==> config.mk <==
export PLATFORM = asap7
export DESIGN_NAME = mode_counter
export DESIGN_NICKNAME = d
export VERILOG_FILES = /design/src/rtl/mode_counter.sv
export SDC_FILE = /design/constraint.sdc
export NUM_CORES = 1
export LEC_CHECK = 0
export CAP_MARGIN = 20
export CORE_MARGIN = 1.5
export CORE_UTILIZATION = 60
export CORNER = BC
export DETAILED_ROUTE_END_ITERATION = 10
export DONT_BUFFER_PORTS = 1
export GPL_TIMING_DRIVEN = 0
export PLACE_DENSITY_LB_ADDON = 0.05
export SKIP_CTS_REPAIR_TIMING = 1
export SLEW_MARGIN = 5
export SYNTH_ARGS = -nofsm -noshare
export SYNTH_HDL_FRONTEND = slang
export SYNTH_SLANG_ARGS = --single-unit
==> constraint.sdc <==
# times in ps, capacitances in fF
create_clock -name clk -period 910 [get_ports clk]
set_clock_uncertainty 5 [all_clocks]
set_input_delay 182 -clock clk [delete_from_list [all_inputs] [get_ports clk]]
set_output_delay 182 -clock clk [all_outputs]
set_load 2 [all_outputs]
==> src/rtl/mode_counter.sv <==
// rtl/mode_counter.sv - up/down step counter with one-shot and periodic modes
module mode_counter #(
   parameter int WIDTH      = 20,
   parameter int STEP_WIDTH = 4
) (
   input  logic                  clk,
   input  logic                  rst_n,
   input  logic                  start,
   input  logic                  stop,
   input  logic                  en,
   input  logic                  periodic,
   input  logic                  down,
   input  logic [WIDTH-1:0]      limit,
   input  logic [STEP_WIDTH-1:0] step,
   output logic [WIDTH-1:0]      count,
   output logic                  tc,
   output logic                  busy,
   output logic                  done
);

   typedef enum logic [1:0] {IDLE, RUN, DONE} state_t;

   state_t                state;
   logic [WIDTH-1:0]      lim_q;
   logic [STEP_WIDTH-1:0] step_q;
   logic                  per_q;
   logic                  down_q;

   logic [WIDTH:0]        step_eff;
   logic [WIDTH:0]        sum_up;
   logic                  term;

   // Comparisons run at WIDTH+1 bits so count+step can never wrap.
   always_comb begin
      step_eff = '0;
      step_eff[STEP_WIDTH-1:0] = step_q;
      if (step_q == '0) step_eff = {{WIDTH{1'b0}}, 1'b1};
      sum_up = {1'b0, count} + step_eff;
      term   = down_q ? ({1'b0, count} <= step_eff) : (sum_up >= {1'b0, lim_q});
   end

   always_ff @(posedge clk or negedge rst_n) begin
      if (!rst_n) begin
         state  <= IDLE;
         count  <= '0;
         tc     <= 1'b0;
         busy   <= 1'b0;
         done   <= 1'b0;
         lim_q  <= '0;
         step_q <= '0;
         per_q  <= 1'b0;
         down_q <= 1'b0;
      end else begin
         tc <= 1'b0;
         if (stop) begin
            state <= IDLE;
            count <= '0;
            busy  <= 1'b0;
            done  <= 1'b0;
         end else if (start) begin
            lim_q  <= limit;
            step_q <= step;
            per_q  <= periodic;
            down_q <= down;
            count  <= down ? limit : '0;
            state  <= RUN;
            busy   <= 1'b1;
            done   <= 1'b0;
         end else if (state == RUN && en) begin
            if (term) begin
               tc <= 1'b1;
               if (per_q) begin
                  count <= down_q ? lim_q : '0;
               end else begin
                  count <= down_q ? '0 : lim_q;
                  state <= DONE;
                  busy  <= 1'b0;
                  done  <= 1'b1;
               end
            end else begin
               count <= down_q ? (count - step_eff[WIDTH-1:0]) : sum_up[WIDTH-1:0];
            end
         end
      end
   end

endmodule

==> impl_summary.md, run 1 <==
Status
The flow ran to the end, and the final reports show no timing, DRC or antenna violations.

STA
The final count of pins violating max slew came to 0. The worst path in the final design needs a cycle of 481 ps, including I/O delays and setup. The number of setup violations in the final report is 0. Across all hold checks on the routed design, the worst slack comes to 47.0 ps.

The worst pin sits at a relative slew slack of 71.6%. The final total negative setup slack is 0 ps. The final critical path takes up 52.8% of the cycle. Setup repair after global routing left no endpoint under its margin. The peak clock frequency supported by timing is 2080 MHz.

For the pin with the worst max-slew slack, the measured transition is 90.9 ps. The final number of hold-violating endpoints was 0.

Logic synthesis
Among all flip-flop cells after synthesis, the most frequent one is DFFASRHQNx1_ASAP7_75t_R. Of the synthesized area, sequential elements account for 27.4%. The post-synthesis sequential element count is 49. Summing every instance area after synthesis gives 67.9 sq um. The average size of a mapped cell is 0.128 sq um.

The count of different cell masters after synthesis is 47. After synthesis, the share of flip-flops with an asynchronous set or reset is 100%. The number of warnings reported in the yosys synthesis log is 1. Synthesis handed over a netlist of 532 instances.

Floorplanning
The floorplan has 38 rows. The initial utilization of the core area, before any placement, comes to 62.5%. The die footprint is 186 sq um.

The total I/O pin count is 54. The die extent in y is 13.6 microns. The die outline width is 13.6 microns. The core region is 109 sq um.

Hold path
In this run the worst hold path is classified as reg2reg.

Clock network
The clock input transition at the sequential cells of the worst setup and hold paths is 31 ps. The clock passes through at most 2 buffers. TritonCTS built the clock tree. The tree is rooted in a BUFx2_ASAP7_75t_R. The later pin in the worst-skew pair is clocked with a latency of 43 ps. The TritonCTS buffer count is 5. The H-tree depth reported by CTS is 2. The count of clock tree sinks is 49.

GRT
The number of global-route vias before repair was 4789. The overall track demand over capacity in global routing is 11.0%. After global routing the overflow that remains totals 0.

The maximum number of pins on one net before global-route repair is 50. The first global-routing pass estimated 2570 microns of wire.

Critical path
The data arrival time at the worst-slack endpoint is 507 ps. The cell with the biggest individual delay on the critical path is DFFASRHQNx1_ASAP7_75t_R. The worst setup path is captured at a register. The worst setup path is launched from a register. Walking the worst path, the cells encountered are BUFx3 -> NAND3x1 -> AO21x1 -> BUFx2 -> MAJx2 -> MAJx2 -> FAx1 -> OA21x2 -> AO21x1 -> INVx1 -> OR4x1 -> AOI211x1 -> OR3x2 -> BUFx6f -> AND3x1 -> OA21x2. The critical path required time is 936 ps. In this design, the stage delay of the slowest critical-path cell is 61 ps. The critical path in this run is classified as reg2reg. The reg-to-reg setup timing slack is 429 ps. The worst-path maximum fanout is 10.

Route
The detailed-route wire length per cell is 2.55 microns. After the first detailed-routing iteration, the DRC count stood at 177. The number of antenna-violating nets in the routed design is 0.

The routed design has 1690 microns of wire. The pre-antenna-repair detailed-routing pass consisted of 4 iterations. The final routed DRC violation total is 0. Using the TritonRoute via totals, the vias-per-cell ratio works out to 8.37. The routed length on M3 is 861 microns. Detailed routing inserted a total of 5552 vias. The detailed router put a total of 534 microns of wire on M2. The M4 wire length is 231 microns.

Cells and area
Cells with a size suffix above 1 make up 29.6% of the layout. The final layout contains 621 nets. The total inserted antenna cells is 0. Relative to the synthesized area, the layout overhead comes to 7.35%. The finished layout holds 663 standard cells, fillers aside.

Place
After legalization and detailed placement, the total HPWL measured 1280 microns. The global placer's final weighted congestion is 0.596. The instance count after placement with tap cells included is 656.

In this run the tool buffered the top-level ports with 0 buffer cells.

Run
Across the run, the number of max-cap violations was 0.

Power
The power per standard cell area is 3960 mW/mm^2. Summing internal, switching and leakage power gives 0.000288 W. The total leakage power is 40.6 nW. The maximum vdd drop is 1.37 mV.
## worst paths after layout
path,start,end,depth (start not counted)
max,step_q[1]$_DFFE_PN0P_,done$_DFFE_PN0P_,16
min,lim_q[2]$_DFFE_PN0P_,lim_q[2]$_DFFE_PN0P_,2
max reg2reg,step_q[1]$_DFFE_PN0P_,done$_DFFE_PN0P_,16
min reg2reg,lim_q[2]$_DFFE_PN0P_,lim_q[2]$_DFFE_PN0P_,2
max in group asynchronous,rst_n,lim_q[11]$_DFFE_PN0P_,0
min in group asynchronous,rst_n,count[8]$_DFFE_PN0P_,0
## per-layer routing
layer,global-route usage (%),part of all wire [%],vias up
M7,0,0,-
M5,2.71,3.9,0
M3,23.8,51,465
M6,0,0,0
M2,23.6,32,3041
M1,-,-,1989
M4,3.05,14,57
## cell type report
| cell class | count | area, sq um |
|---|---|---|
| Clock buffer | 6 | 0.598 |
| Sequential cell | 49 | 18.6 |
| Multi-Input combinational cell | 391 | 43.8 |
| Clock inverter | 1 | 0.0729 |
| Inverter | 51 | 2.23 |
| Buffer | 40 | 3.21 |
| Fill cell | 627 | 35.7 |
| Tap cell | 76 | 2.22 |
| Tie cell | 49 | 2.14 |
## flip-flops by register name, indices dropped and copies added, names as in the netlist
| signal | count |
|---|---|
| state | 1 |
| tc | 1 |
| step_q | 4 |
| done | 1 |
| lim_q | 20 |
| count | 20 |
| per_q | 1 |
| down_q | 1 |
## kinds of logic (layout without fill, tap and decap cells)
family / after synthesis / after routing / share of synthesized area [%]
and+or+nand+nor: 182 / 182 / 25.2
AOI/OAI and AO/OA: 164 / 164 / 28.8
buffers and inverters: 91 / 98 / 8.01
DFF: 49 / 49 / 27.4
xor gates and xnor gates: 35 / 35 / 8.31
adders and majority gates: 10 / 10 / 2.26
other: 1 / 49 / 0.0644
## critical path: cells and delay by family (launching register included)
family | cells | cell delay (ps)
DFF | 1 | 61
and+or+nand+nor | 4 | 100
buffers and inverters | 4 | 76
adders and majority gates | 3 | 87
AOI/OAI and AO/OA | 5 | 132
## cell usage in the layout (no fill, tap or decap), types with 2 or more instances in the layout
cell / count
BUFx2_ASAP7_75t_R: 37
NOR2x1_ASAP7_75t_R: 25
AND4x1_ASAP7_75t_R: 14
NAND3x1_ASAP7_75t_R: 4
OR3x4_ASAP7_75t_R: 2
OAI21x1_ASAP7_75t_R: 8
OR3x1_ASAP7_75t_R: 13
AND2x2_ASAP7_75t_R: 12
OA21x2_ASAP7_75t_R: 21
AO21x1_ASAP7_75t_R: 70
OA211x2_ASAP7_75t_R: 8
BUFx6f_ASAP7_75t_R: 2
AO221x1_ASAP7_75t_R: 8
FAx1_ASAP7_75t_R: 3
BUFx3_ASAP7_75t_R: 4
AO32x1_ASAP7_75t_R: 7
AND3x1_ASAP7_75t_R: 71
OA31x2_ASAP7_75t_R: 10
XOR2x2_ASAP7_75t_R: 8
AO31x2_ASAP7_75t_R: 2
AOI221x1_ASAP7_75t_R: 2
OR2x2_ASAP7_75t_R: 8
XNOR2x1_ASAP7_75t_R: 2
AO22x1_ASAP7_75t_R: 2
INVx1_ASAP7_75t_R: 51
NAND2x1_ASAP7_75t_R: 14
DFFASRHQNx1_ASAP7_75t_R: 49
AO211x2_ASAP7_75t_R: 4
BUFx4f_ASAP7_75t_R: 2
NOR3x1_ASAP7_75t_R: 3
OR4x1_ASAP7_75t_R: 8
TIEHIx1_ASAP7_75t_R: 49
OA33x2_ASAP7_75t_R: 13
XNOR2x2_ASAP7_75t_R: 25
AND5x1_ASAP7_75t_R: 3
AOI21x1_ASAP7_75t_R: 4
MAJx2_ASAP7_75t_R: 7
## per-stage QoR
stage | area [sq um] | utilization [%] | setup slack (ps)
after floorplan | 70.0 | - | 477
after global placement | 72.2 | 66.5 | 444
after detailed placement | 72.2 | 66.5 | 441
after CTS | 72.9 | 67.1 | 436
after global routing | 72.9 | 67.1 | 416
final | 72.9 | 67.1 | 429
## cells in the mapped netlist, drive strengths merged (2+ instances only)
| master | n | area share, % |
|---|---|---|
| NAND2 | 15 | 2.0 |
| AO211 | 4 | 1.4 |
| OAI21 | 8 | 1.4 |
| OA33 | 13 | 2.8 |
| AOI21 | 4 | 0.69 |
| AND5 | 3 | 0.52 |
| XOR2 | 8 | 1.9 |
| OR2 | 8 | 1.0 |
| OA211 | 8 | 1.4 |
| AO22 | 2 | 0.39 |
| AND3 | 71 | 9.2 |
| AO32 | 7 | 1.2 |
| OA21 | 21 | 3.2 |
| INV | 51 | 3.3 |
| AND2 | 12 | 1.5 |
| AO221 | 8 | 1.7 |
| XNOR2 | 27 | 6.4 |
| AOI221 | 2 | 0.60 |
| BUF | 40 | 4.7 |
| OR3 | 16 | 2.2 |
| AND4 | 15 | 2.3 |
| NOR3 | 3 | 0.71 |
| MAJ | 7 | 1.4 |
| NAND3 | 4 | 0.95 |
| AO21 | 70 | 9.0 |
| OR4 | 9 | 1.4 |
| AO31 | 2 | 0.69 |
| DFFASRHQN | 49 | 27 |
| OA31 | 10 | 3.2 |
| NOR2 | 25 | 3.2 |
| FA | 3 | 0.90 |
## report_power, final
group	switching [W]	internal (W)
sequential	0.0000106	0.0000727
clock	0.0000263	0.0000156
combinational	0.0000840	0.0000791
Note: power is estimated with default switching activity, not from simulation.
==> inputs of run 2 (changes only) <==
- ABC_AREA: default -> 1
- CORE_UTILIZATION: 60 -> 59
- clock period: 910 -> 410 ps (I/O delays scaled with it)
==> run 2 against run 1 <==
Effect of this change:
- synthesized area rose by 19%
- utilization rose by 0.34 points
- combinational power rose to 3.7 times the previous value
- die area rose by 16%
- highest routed layer unchanged
- worst hold slack got worse by 37 ps
- fmax rose by 19%
- sequential cell count did not move
- global-route usage rose by 0.17 points
- critical path type unchanged
- synthesized cell count rose by 32%
- critical endpoint is now count[15]$_DFFE_PN0P_
- non-clock buffer count rose by 20
- register-to-register slack got worse by 420 ps
==> impl_summary.md, run 2 <==
Status
The run finished with clean final reports.

Logic synthesis
By area, the combinational part of the netlist is dominated by simple AND/OR/NAND/NOR gates. The largest total area in the synthesized netlist belongs to DFFASRHQNx1_ASAP7_75t_R. The number of warnings reported in the yosys synthesis log is 1 (unchanged).

The total standard cell area after synthesis is 81.0 sq um (+19%). The area share of the largest cell type after synthesis came to 22.9% (-4.4 points). The post-synthesis sequential element count is 49 (unchanged).

The xor and xnor area share after synthesis came to 4.43% (-3.9 points). The share of synthesized cell area in full adder, half adder and majority cells is 0.918% (-1.3 points). After synthesis, the most frequently instantiated cells are INVx1_ASAP7_75t_R (98), NAND2x1_ASAP7_75t_R (88), AOI21x1_ASAP7_75t_R (83). The synthesized-area fraction occupied by ao, oa, aoi and oai cells is 29.9% (+1.1 points). The share of synthesized cell area in and, or, nand and nor gates is 31.9% (+6.7 points). The post-synthesis sequential area ratio is 22.9% (-4.4 points).

The dominant cell by count in the synthesized netlist is INVx1_ASAP7_75t_R. In the post-synthesis netlist, the biggest area contributors are DFFASRHQNx1_ASAP7_75t_R (23%), AOI21x1_ASAP7_75t_R (12%), NAND2x1_ASAP7_75t_R (9.5%), NOR2x1_ASAP7_75t_R (7.8%), OAI21x1_ASAP7_75t_R (6.6%). In the synthesized netlist the dominant register cell turns out to be DFFASRHQNx1_ASAP7_75t_R. The async set-or-reset flop fraction in the synthesized netlist is 100% (unchanged). The gate count after technology mapping is 702 (+32%). The average size of a mapped cell is 0.115 sq um (-9.6%).

The count of different cell masters after synthesis is 41 (-13%).

Clock network
The count of clock tree sinks came to 49 (unchanged). The clock insertion delay at the later pin of the skew report is 47 ps (+4 ps). The TritonCTS buffer count is 5 (unchanged). In this run the clock root is driven by a BUFx4_ASAP7_75t_R. The H-tree depth reported by CTS is 2 (unchanged).

The buffer levels on the longest clock path was 2 (unchanged). The clock input transition at the sequential cells of the worst setup and hold paths was 23 ps (-8 ps). TritonCTS built the clock tree.

STA
The number of setup violations in the final report is 0 (unchanged). The actual transition at the worst max-transition pin is 89.7 ps (-1.18 ps). The headroom to the max-slew limit is 72.0% (+0.37 points). The final total negative setup slack came to 0 ps (unchanged). The share of the cycle needed by the critical path after routing came to 98.6% (+46 points). The worst hold slack is 10.3 ps (-36.6 ps).

The peak clock frequency supported by timing was 2470 MHz (+19%). The time the worst path needs with I/O delays and setup is 404 ps (-76.4 ps). The final number of hold-violating endpoints is 0 (unchanged). The final count of pins violating max slew is 0 (unchanged).

Critical path
The kind of launch point of the worst setup path is a register. The worst-path maximum fanout is 5 (-5). The setup path with the least slack is of type reg2reg.

The most critical setup path has its startpoint at step_q[3]$_DFFE_PN0P_. The data arrival time at the worst-slack endpoint is 432 ps (-75 ps). The critical path required time is 438 ps (-499 ps). The reg-to-reg setup timing slack was 6 ps (-424 ps). STA classifies the critical path endpoint as a register. The launching point of the worst reg2reg path is step_q[3]$_DFFE_PN0P_. The number of cell instances on the worst register-to-register path is 22 (+6).

Floorplanning
The row count is 42 (+11%). The die outline width was 14.7 microns (+7.9%). The die footprint came to 217 sq um (+16%). The die extent in y is 14.7 microns (+7.9%). The initial standard-cell utilization of the core came to 61.2% (-1.3 points). The placeable core area is 132 sq um (+22%). The total I/O pin count is 54 (unchanged).

Place
The global placer's final weighted congestion is 0.579 (-2.8%). The number of buffers added on ports was 0 (unchanged). The final HPWL from detailed placement is 1510 microns (+18%).

Route
The routed length on M3 came to 994 microns (+15%). The wire length the detailed router placed on M2 was 670 microns (+25%). The highest layer touched by signal routing is M5.

The M4 wire length is 237 microns (+2.6%). The number of violations reported at the end of detailed-routing iteration 0 is 126 (-29%). The wire length reported by the detailed router is 1980 microns (+17%). The total via count in the routed design is 6398 (+15%). The detailed-route wire length per cell is 2.30 microns (-10%).

The first-pass iteration count of the detailed router was 3 (-1). The final routed DRC violation total is 0 (unchanged). The number of antenna-violating nets in the routed design came to 0 (unchanged).

The average vias per placed instance is 7.41 (-12%).

Cells and area
The count of nets after finishing is 813 (+31%). Leaving out fill and tap cells, the most frequent cells in the layout are INVx1_ASAP7_75t_R (94), NAND2x1_ASAP7_75t_R (88), AOI21x1_ASAP7_75t_R (83). The total inserted antenna cells is 0 (unchanged). The storage element area is 18.6 sq um (unchanged). The area of the multi-input gates is 54.8 sq um (+25%). The number of fill cells in the layout is 751 (+20%). The fraction of final layout cells with drive strength greater than 1 is 21.7% (-8.0 points). The area growth from synthesis to final layout is 10.1%.

The largest registers in the layout are count x20, lim_q x20, step_q x4. The library cell used most frequently in the layout, excluding fill and tap cells, is INVx1_ASAP7_75t_R.

Hold path
The min-delay analysis places its worst path in the category in2async.

GRT
The total congestion overflow after global routing is 0 (unchanged). The number of global-route vias before repair came to 5753 (+20%). The global-route wire length before repair is 3010 microns (+17%). The overall track demand over capacity in global routing was 11.2% (+0.17 points).

The maximum number of pins on one net before global-route repair is 50 (unchanged).

Power
The power per standard cell area is 10400 mW/mm^2 (+160%). The maximum vdd drop is 3.45 mV (+150%). The total leakage power is 47.6 nW (+17%).

Run
The total of max-cap violations was 0 (unchanged).
## run 2: cell types whose count changed after synthesis, moves of 23 or more
cell,change
OAI21x1_ASAP7_75t_R,+38
NAND2x1_ASAP7_75t_R,+74
AOI21x1_ASAP7_75t_R,+79
INVx1_ASAP7_75t_R,+47
NAND3x1_ASAP7_75t_R,+23
NOR2x1_ASAP7_75t_R,+47
XNOR2x2_ASAP7_75t_R,-24
AND3x1_ASAP7_75t_R,-40
## run 2: where the power goes
| part | internal [W] | leakage, nW | total (W) | switching [W] |
|---|---|---|---|---|
| logic | 0.000236 | 41.2 | 0.000596 | 0.000360 |
| registers | 0.000170 | 5.52 | 0.000198 | 0.0000272 |
| clock network | 0.0000677 | 0.913 | 0.000131 | 0.0000634 |
| total | 0.000474 | 47.6 | 0.000925 | 0.000450 |
## run 2: layout make-up
class	instances	area share, %
inverters	106	5.44
flip-flops and latches	49	20.8
multi-input cells	508	61.5
clock buffers	8	1.23
plain buffers	37	3.58
well taps	84	2.75
tie cells	49	2.40
repair buffers	23	2.32
## run 2: through the flow
stage          instance area, sq um  worst slack (ps)  util, %  total power [W]  cells
2_1_floorplan                  83.5             -1.53        -         0.000710    750
3_3_place_gp                   86.0             -35.2     65.0         0.000760    834
3_5_place_dp                   86.0             -36.2     65.0         0.000766    834
4_1_cts                        87.1             -39.7     65.8         0.000894    842
5_1_grt                        89.2             -3.11     67.4         0.000954    864
6_report                       89.2              5.86     67.4         0.000925    864
## run 2: path summary, 6_finish.rpt
| check | to |
|---|---|
| setup reg to reg | count[15]$_DFFE_PN0P_ |
| min in group clk | step_q[1]$_DFFE_PN0P_ |
| hold / removal | step_q[2]$_DFFE_PN0P_ |
| hold reg to reg | done$_DFFE_PN0P_ |
| max in group asynchronous | count[0]$_DFFE_PN0P_ |
| setup / recovery | count[15]$_DFFE_PN0P_ |
## run 2: cells by family after synthesis
group / after synthesis
XOR/XNOR: 22
AO/OA/AOI/OAI: 225
flip-flops: 49
AND/OR/NAND/NOR: 257
adder cells (fa/ha/maj): 4
other: 1
buffers and inverters: 144
## run 2: layer usage
| metal | track usage, % | vias to the layer above |
|---|---|---|
| M1 | - | 2367 |
| M2 | 24.9 | 3535 |
| M3 | 23.4 | 437 |
| M4 | 2.66 | 59 |
| M5 | 3.12 | 0 |
| M6 | 0 | 0 |
| M7 | 0 | - |
## run 2: critical path, cell delays in order (launching register included)
cell	delay, ps
DFFASRHQNx1_ASAP7_75t_R	48
BUFx6f_ASAP7_75t_R	16
INVx2_ASAP7_75t_R	7
OAI21x1_ASAP7_75t_R	13
AND2x2_ASAP7_75t_R	18
INVx2_ASAP7_75t_R	7
AND3x1_ASAP7_75t_R	15
AO21x1_ASAP7_75t_R	17
AO21x2_ASAP7_75t_R	21
FAx1_ASAP7_75t_R	23
AND3x2_ASAP7_75t_R	26
AND3x4_ASAP7_75t_R	24
INVx3_ASAP7_75t_R	8
NOR2x2_ASAP7_75t_R	10
INVx2_ASAP7_75t_R	9
NOR2x2_ASAP7_75t_R	12
AND3x4_ASAP7_75t_R	22
AO21x1_ASAP7_75t_R	15
OA21x2_ASAP7_75t_R	17
XOR2x2_ASAP7_75t_R	23
AO21x1_ASAP7_75t_R	13
NAND2x1_ASAP7_75t_R	8
AOI21x1_ASAP7_75t_R	10
==> inputs of run 3 (changes only) <==
- ABC_AREA: 1 -> default
- CORE_UTILIZATION: 59 -> 58
- SLEW_MARGIN: 5 -> 20
==> run 3 against run 2 <==
Effect of this change:
- register-to-register slack gained 5 ps
- cell count decreased by 20%
- power down 27%
- sequential cell count stayed put
- cell area decreased by 15%
- global-route usage down 0.81 points
- clock power fell by 19%
- first-iteration DRC count decreased by 4.8%
- critical path depth down 9
- largest power group unchanged
==> impl_summary.md, run 3 (synthesis results as in run 1) <==
Status
The run finished with clean final reports.

Clock network
The buffer levels on the longest clock path is 2 (unchanged). The H-tree depth reported by CTS was 2 (unchanged). The TritonCTS buffer count is 5 (unchanged). In this run the clock root is driven by a BUFx4_ASAP7_75t_R.

The count of clock tree sinks is 49 (unchanged). The clock input transition at the sequential cells of the worst setup and hold paths was 23 ps (about the same). TritonCTS built the clock tree. The clock insertion delay at the later pin of the skew report is 46 ps (-2 ps).

GRT
The number of global-route vias before repair is 4850 (-16%). The global-route wire length before repair is 2560 microns (-15%). The total congestion overflow after global routing is 0 (unchanged). The maximum number of pins on one net before global-route repair was 50 (unchanged).

The overall track demand over capacity in global routing is 10.3% (-0.81 points).

Route
The total via count in the routed design came to 5662 (-12%). The first-pass iteration count of the detailed router is 4 (+1). The detailed-route wire length per cell is 2.49 microns (+8.4%). The wire length reported by the detailed router came to 1710 microns (-14%).

The M4 wire length is 233 microns (-1.7%). The number of violations reported at the end of detailed-routing iteration 0 is 120 (-4.8%). The average vias per placed instance was 8.23 (+11%). The final routed DRC violation total came to 0 (unchanged). The wire length the detailed router placed on M2 is 562 microns (-16%). The routed length on M3 is 850 microns (-14%). The number of antenna-violating nets in the routed design is 0 (unchanged).

Critical path
The critical path required time was 437 ps (about the same). The reg-to-reg setup timing slack was 11 ps (+5 ps). Tracing the worst setup path back leads to its startpoint at step_q[2]$_DFFE_PN0P_. The data arrival time at the worst-slack endpoint came to 426 ps (-6 ps). The setup path with the least slack is of type reg2reg. STA classifies the critical path startpoint as a register. The kind of capture point of the worst setup path is a register. The worst-path maximum fanout is 10 (+5). The launching point of the worst reg2reg path is step_q[2]$_DFFE_PN0P_.

STA
The final count of pins violating max slew is 0 (unchanged). The final worst setup slack is 11.3 ps (+5.41 ps). The worst hold slack came to 10.9 ps (+0.595 ps).

The final total negative setup slack is 0 ps (unchanged). The final number of hold-violating endpoints is 0 (unchanged). The share of the cycle needed by the critical path after routing is 97.3% (-1.3 points). The headroom to the max-slew limit is 79.7% (+7.7 points). The peak clock frequency supported by timing is 2510 MHz (+1.4%). The actual transition at the worst max-transition pin is 65.0 ps (-24.7 ps). Setup repair after global routing left no endpoint under its margin.

The number of setup violations in the final report is 0 (unchanged). The time the worst path needs with I/O delays and setup is 399 ps (-5.41 ps).

Place
The number of buffers added on ports is 0 (unchanged). The instance count after placement with tap cells included came to 658 (-21%). The final HPWL from detailed placement is 1290 microns (-14%).

The worst slack at placement is -45.2 ps (-9.02 ps). The global placer's final weighted congestion is 0.576 (-0.52%). The instance area at placement was 72.5 sq um (-16%).

Cells and area
In the final layout, the registers with the most flip-flops are count x20, lim_q x20, step_q x4. The fraction of final layout cells with drive strength greater than 1 came to 33.3% (+12 points). In the layout the commonest cells are AND3x1_ASAP7_75t_R (69), AO21x1_ASAP7_75t_R (68), INVx1_ASAP7_75t_R (51). The final standard cell area without fillers is 75.5 sq um (-15%). The count of nets after finishing is 643 (-21%). The final cell count without fillers was 688 (-20%). The area growth from synthesis to final layout is 11.2%. The most frequent standard cell in the layout excluding fill and tap cells is AND3x1_ASAP7_75t_R.

The total inserted antenna cells came to 0 (unchanged). The number of fill cells in the layout is 685 (-8.8%).

Floorplanning
The row count came to 39 (-7.1%). The die outline width was 13.8 microns (-6.1%). The die extent in y is 13.8 microns (-6.1%). The total I/O pin count is 54 (unchanged).

The placeable core area was 114 sq um (-14%). The initial standard-cell utilization of the core is 59.7% (-1.5 points). The die footprint is 191 sq um (-12%).

Power
The power spent charging and discharging nets is 0.000277 W (-39%). The power per standard cell area came to 8900 mW/mm^2 (-14%). The total leakage power was 43.6 nW (-8.5%). The sequential share of power was 27.3% (+5.9 points). The internal power component is 0.000395 W (-17%). The maximum vdd drop is 3.92 mV (+14%). The combinational share of power is 56.9% (-7.5 points). The switching power as a share of total power is 41.2% (-7.6 points). The portion of total power attributed to the clock network is 15.8% (+1.6 points).

Hold path
The kind of path behind the tightest hold check is in2async.

Run
The total of max-cap violations is 0 (unchanged).
## run 3: through the flow
| step | utilization [%] | power, W |
|---|---|---|
| floorplan | - | 0.000512 |
| global placement | 63.7 | 0.000546 |
| detailed placement | 63.7 | 0.000549 |
| CTS | 64.5 | 0.000652 |
| global route | 66.4 | 0.000691 |
| finish | 66.4 | 0.000672 |
## run 3: worst paths after layout
path / cells after the start / endpoint
setup / recovery: 13 / count[5]$_DFFE_PN0P_
hold / removal: 0 / count[9]$_DFFE_PN0P_
setup reg to reg: 13 / count[5]$_DFFE_PN0P_
hold reg to reg: 2 / state[0]$_DFFE_PN0P_
max in group asynchronous: 0 / count[4]$_DFFE_PN0P_
min in group clk: 1 / step_q[1]$_DFFE_PN0P_
## run 3: area by class of cell
class / instances / area, sq um / share of cell area, %
multi-input combinational: 391 / 44.1 / 58.5
sequential: 49 / 18.6 / 24.6
buffer: 40 / 3.35 / 4.44
tap: 78 / 2.27 / 3.01
inverter: 51 / 2.23 / 2.96
tie: 49 / 2.14 / 2.84
timing repair buffer: 22 / 1.92 / 2.55
clock buffer: 6 / 0.685 / 0.908
clock inverter: 2 / 0.160 / 0.213
## run 3: routing by layer
layer,global-route usage (%),part of all wire (%),vias to the layer above
M1,-,-,2034
M4,2.51,14,50
M2,23.4,33,3141
M7,0,0,-
M3,21.4,50,437
M6,0,0,0
M5,2.87,3.9,0
## run 3: power groups by stage
| stage | Clock, W | Combinational, W | Sequential (W) |
|---|---|---|---|
| 3_3_place_gp | 0 | 0.000357 | 0.000189 |
| 5_1_grt | 0.000111 | 0.000395 | 0.000185 |
| 2_1_floorplan | 0 | 0.000327 | 0.000186 |
| 6_report | 0.000106 | 0.000382 | 0.000183 |
| 4_1_cts | 0.000107 | 0.000361 | 0.000185 |
| 3_5_place_dp | 0 | 0.000360 | 0.000189 |
## run 3: worst max-delay path: stages (launching register included)
cell and delay [ps]:
DFFASRHQNx1_ASAP7_75t_R 50, BUFx6f_ASAP7_75t_R 21, OA211x2_ASAP7_75t_R 28, OR4x1_ASAP7_75t_R 35, OA21x2_ASAP7_75t_R 24, OR3x2_ASAP7_75t_R 31
OR4x1_ASAP7_75t_R 33, AND3x1_ASAP7_75t_R 14, AO221x1_ASAP7_75t_R 26, NAND2x1_ASAP7_75t_R 24, AND3x4_ASAP7_75t_R 28, BUFx4f_ASAP7_75t_R 20
AND3x1_ASAP7_75t_R 21, OA33x2_ASAP7_75t_R 20
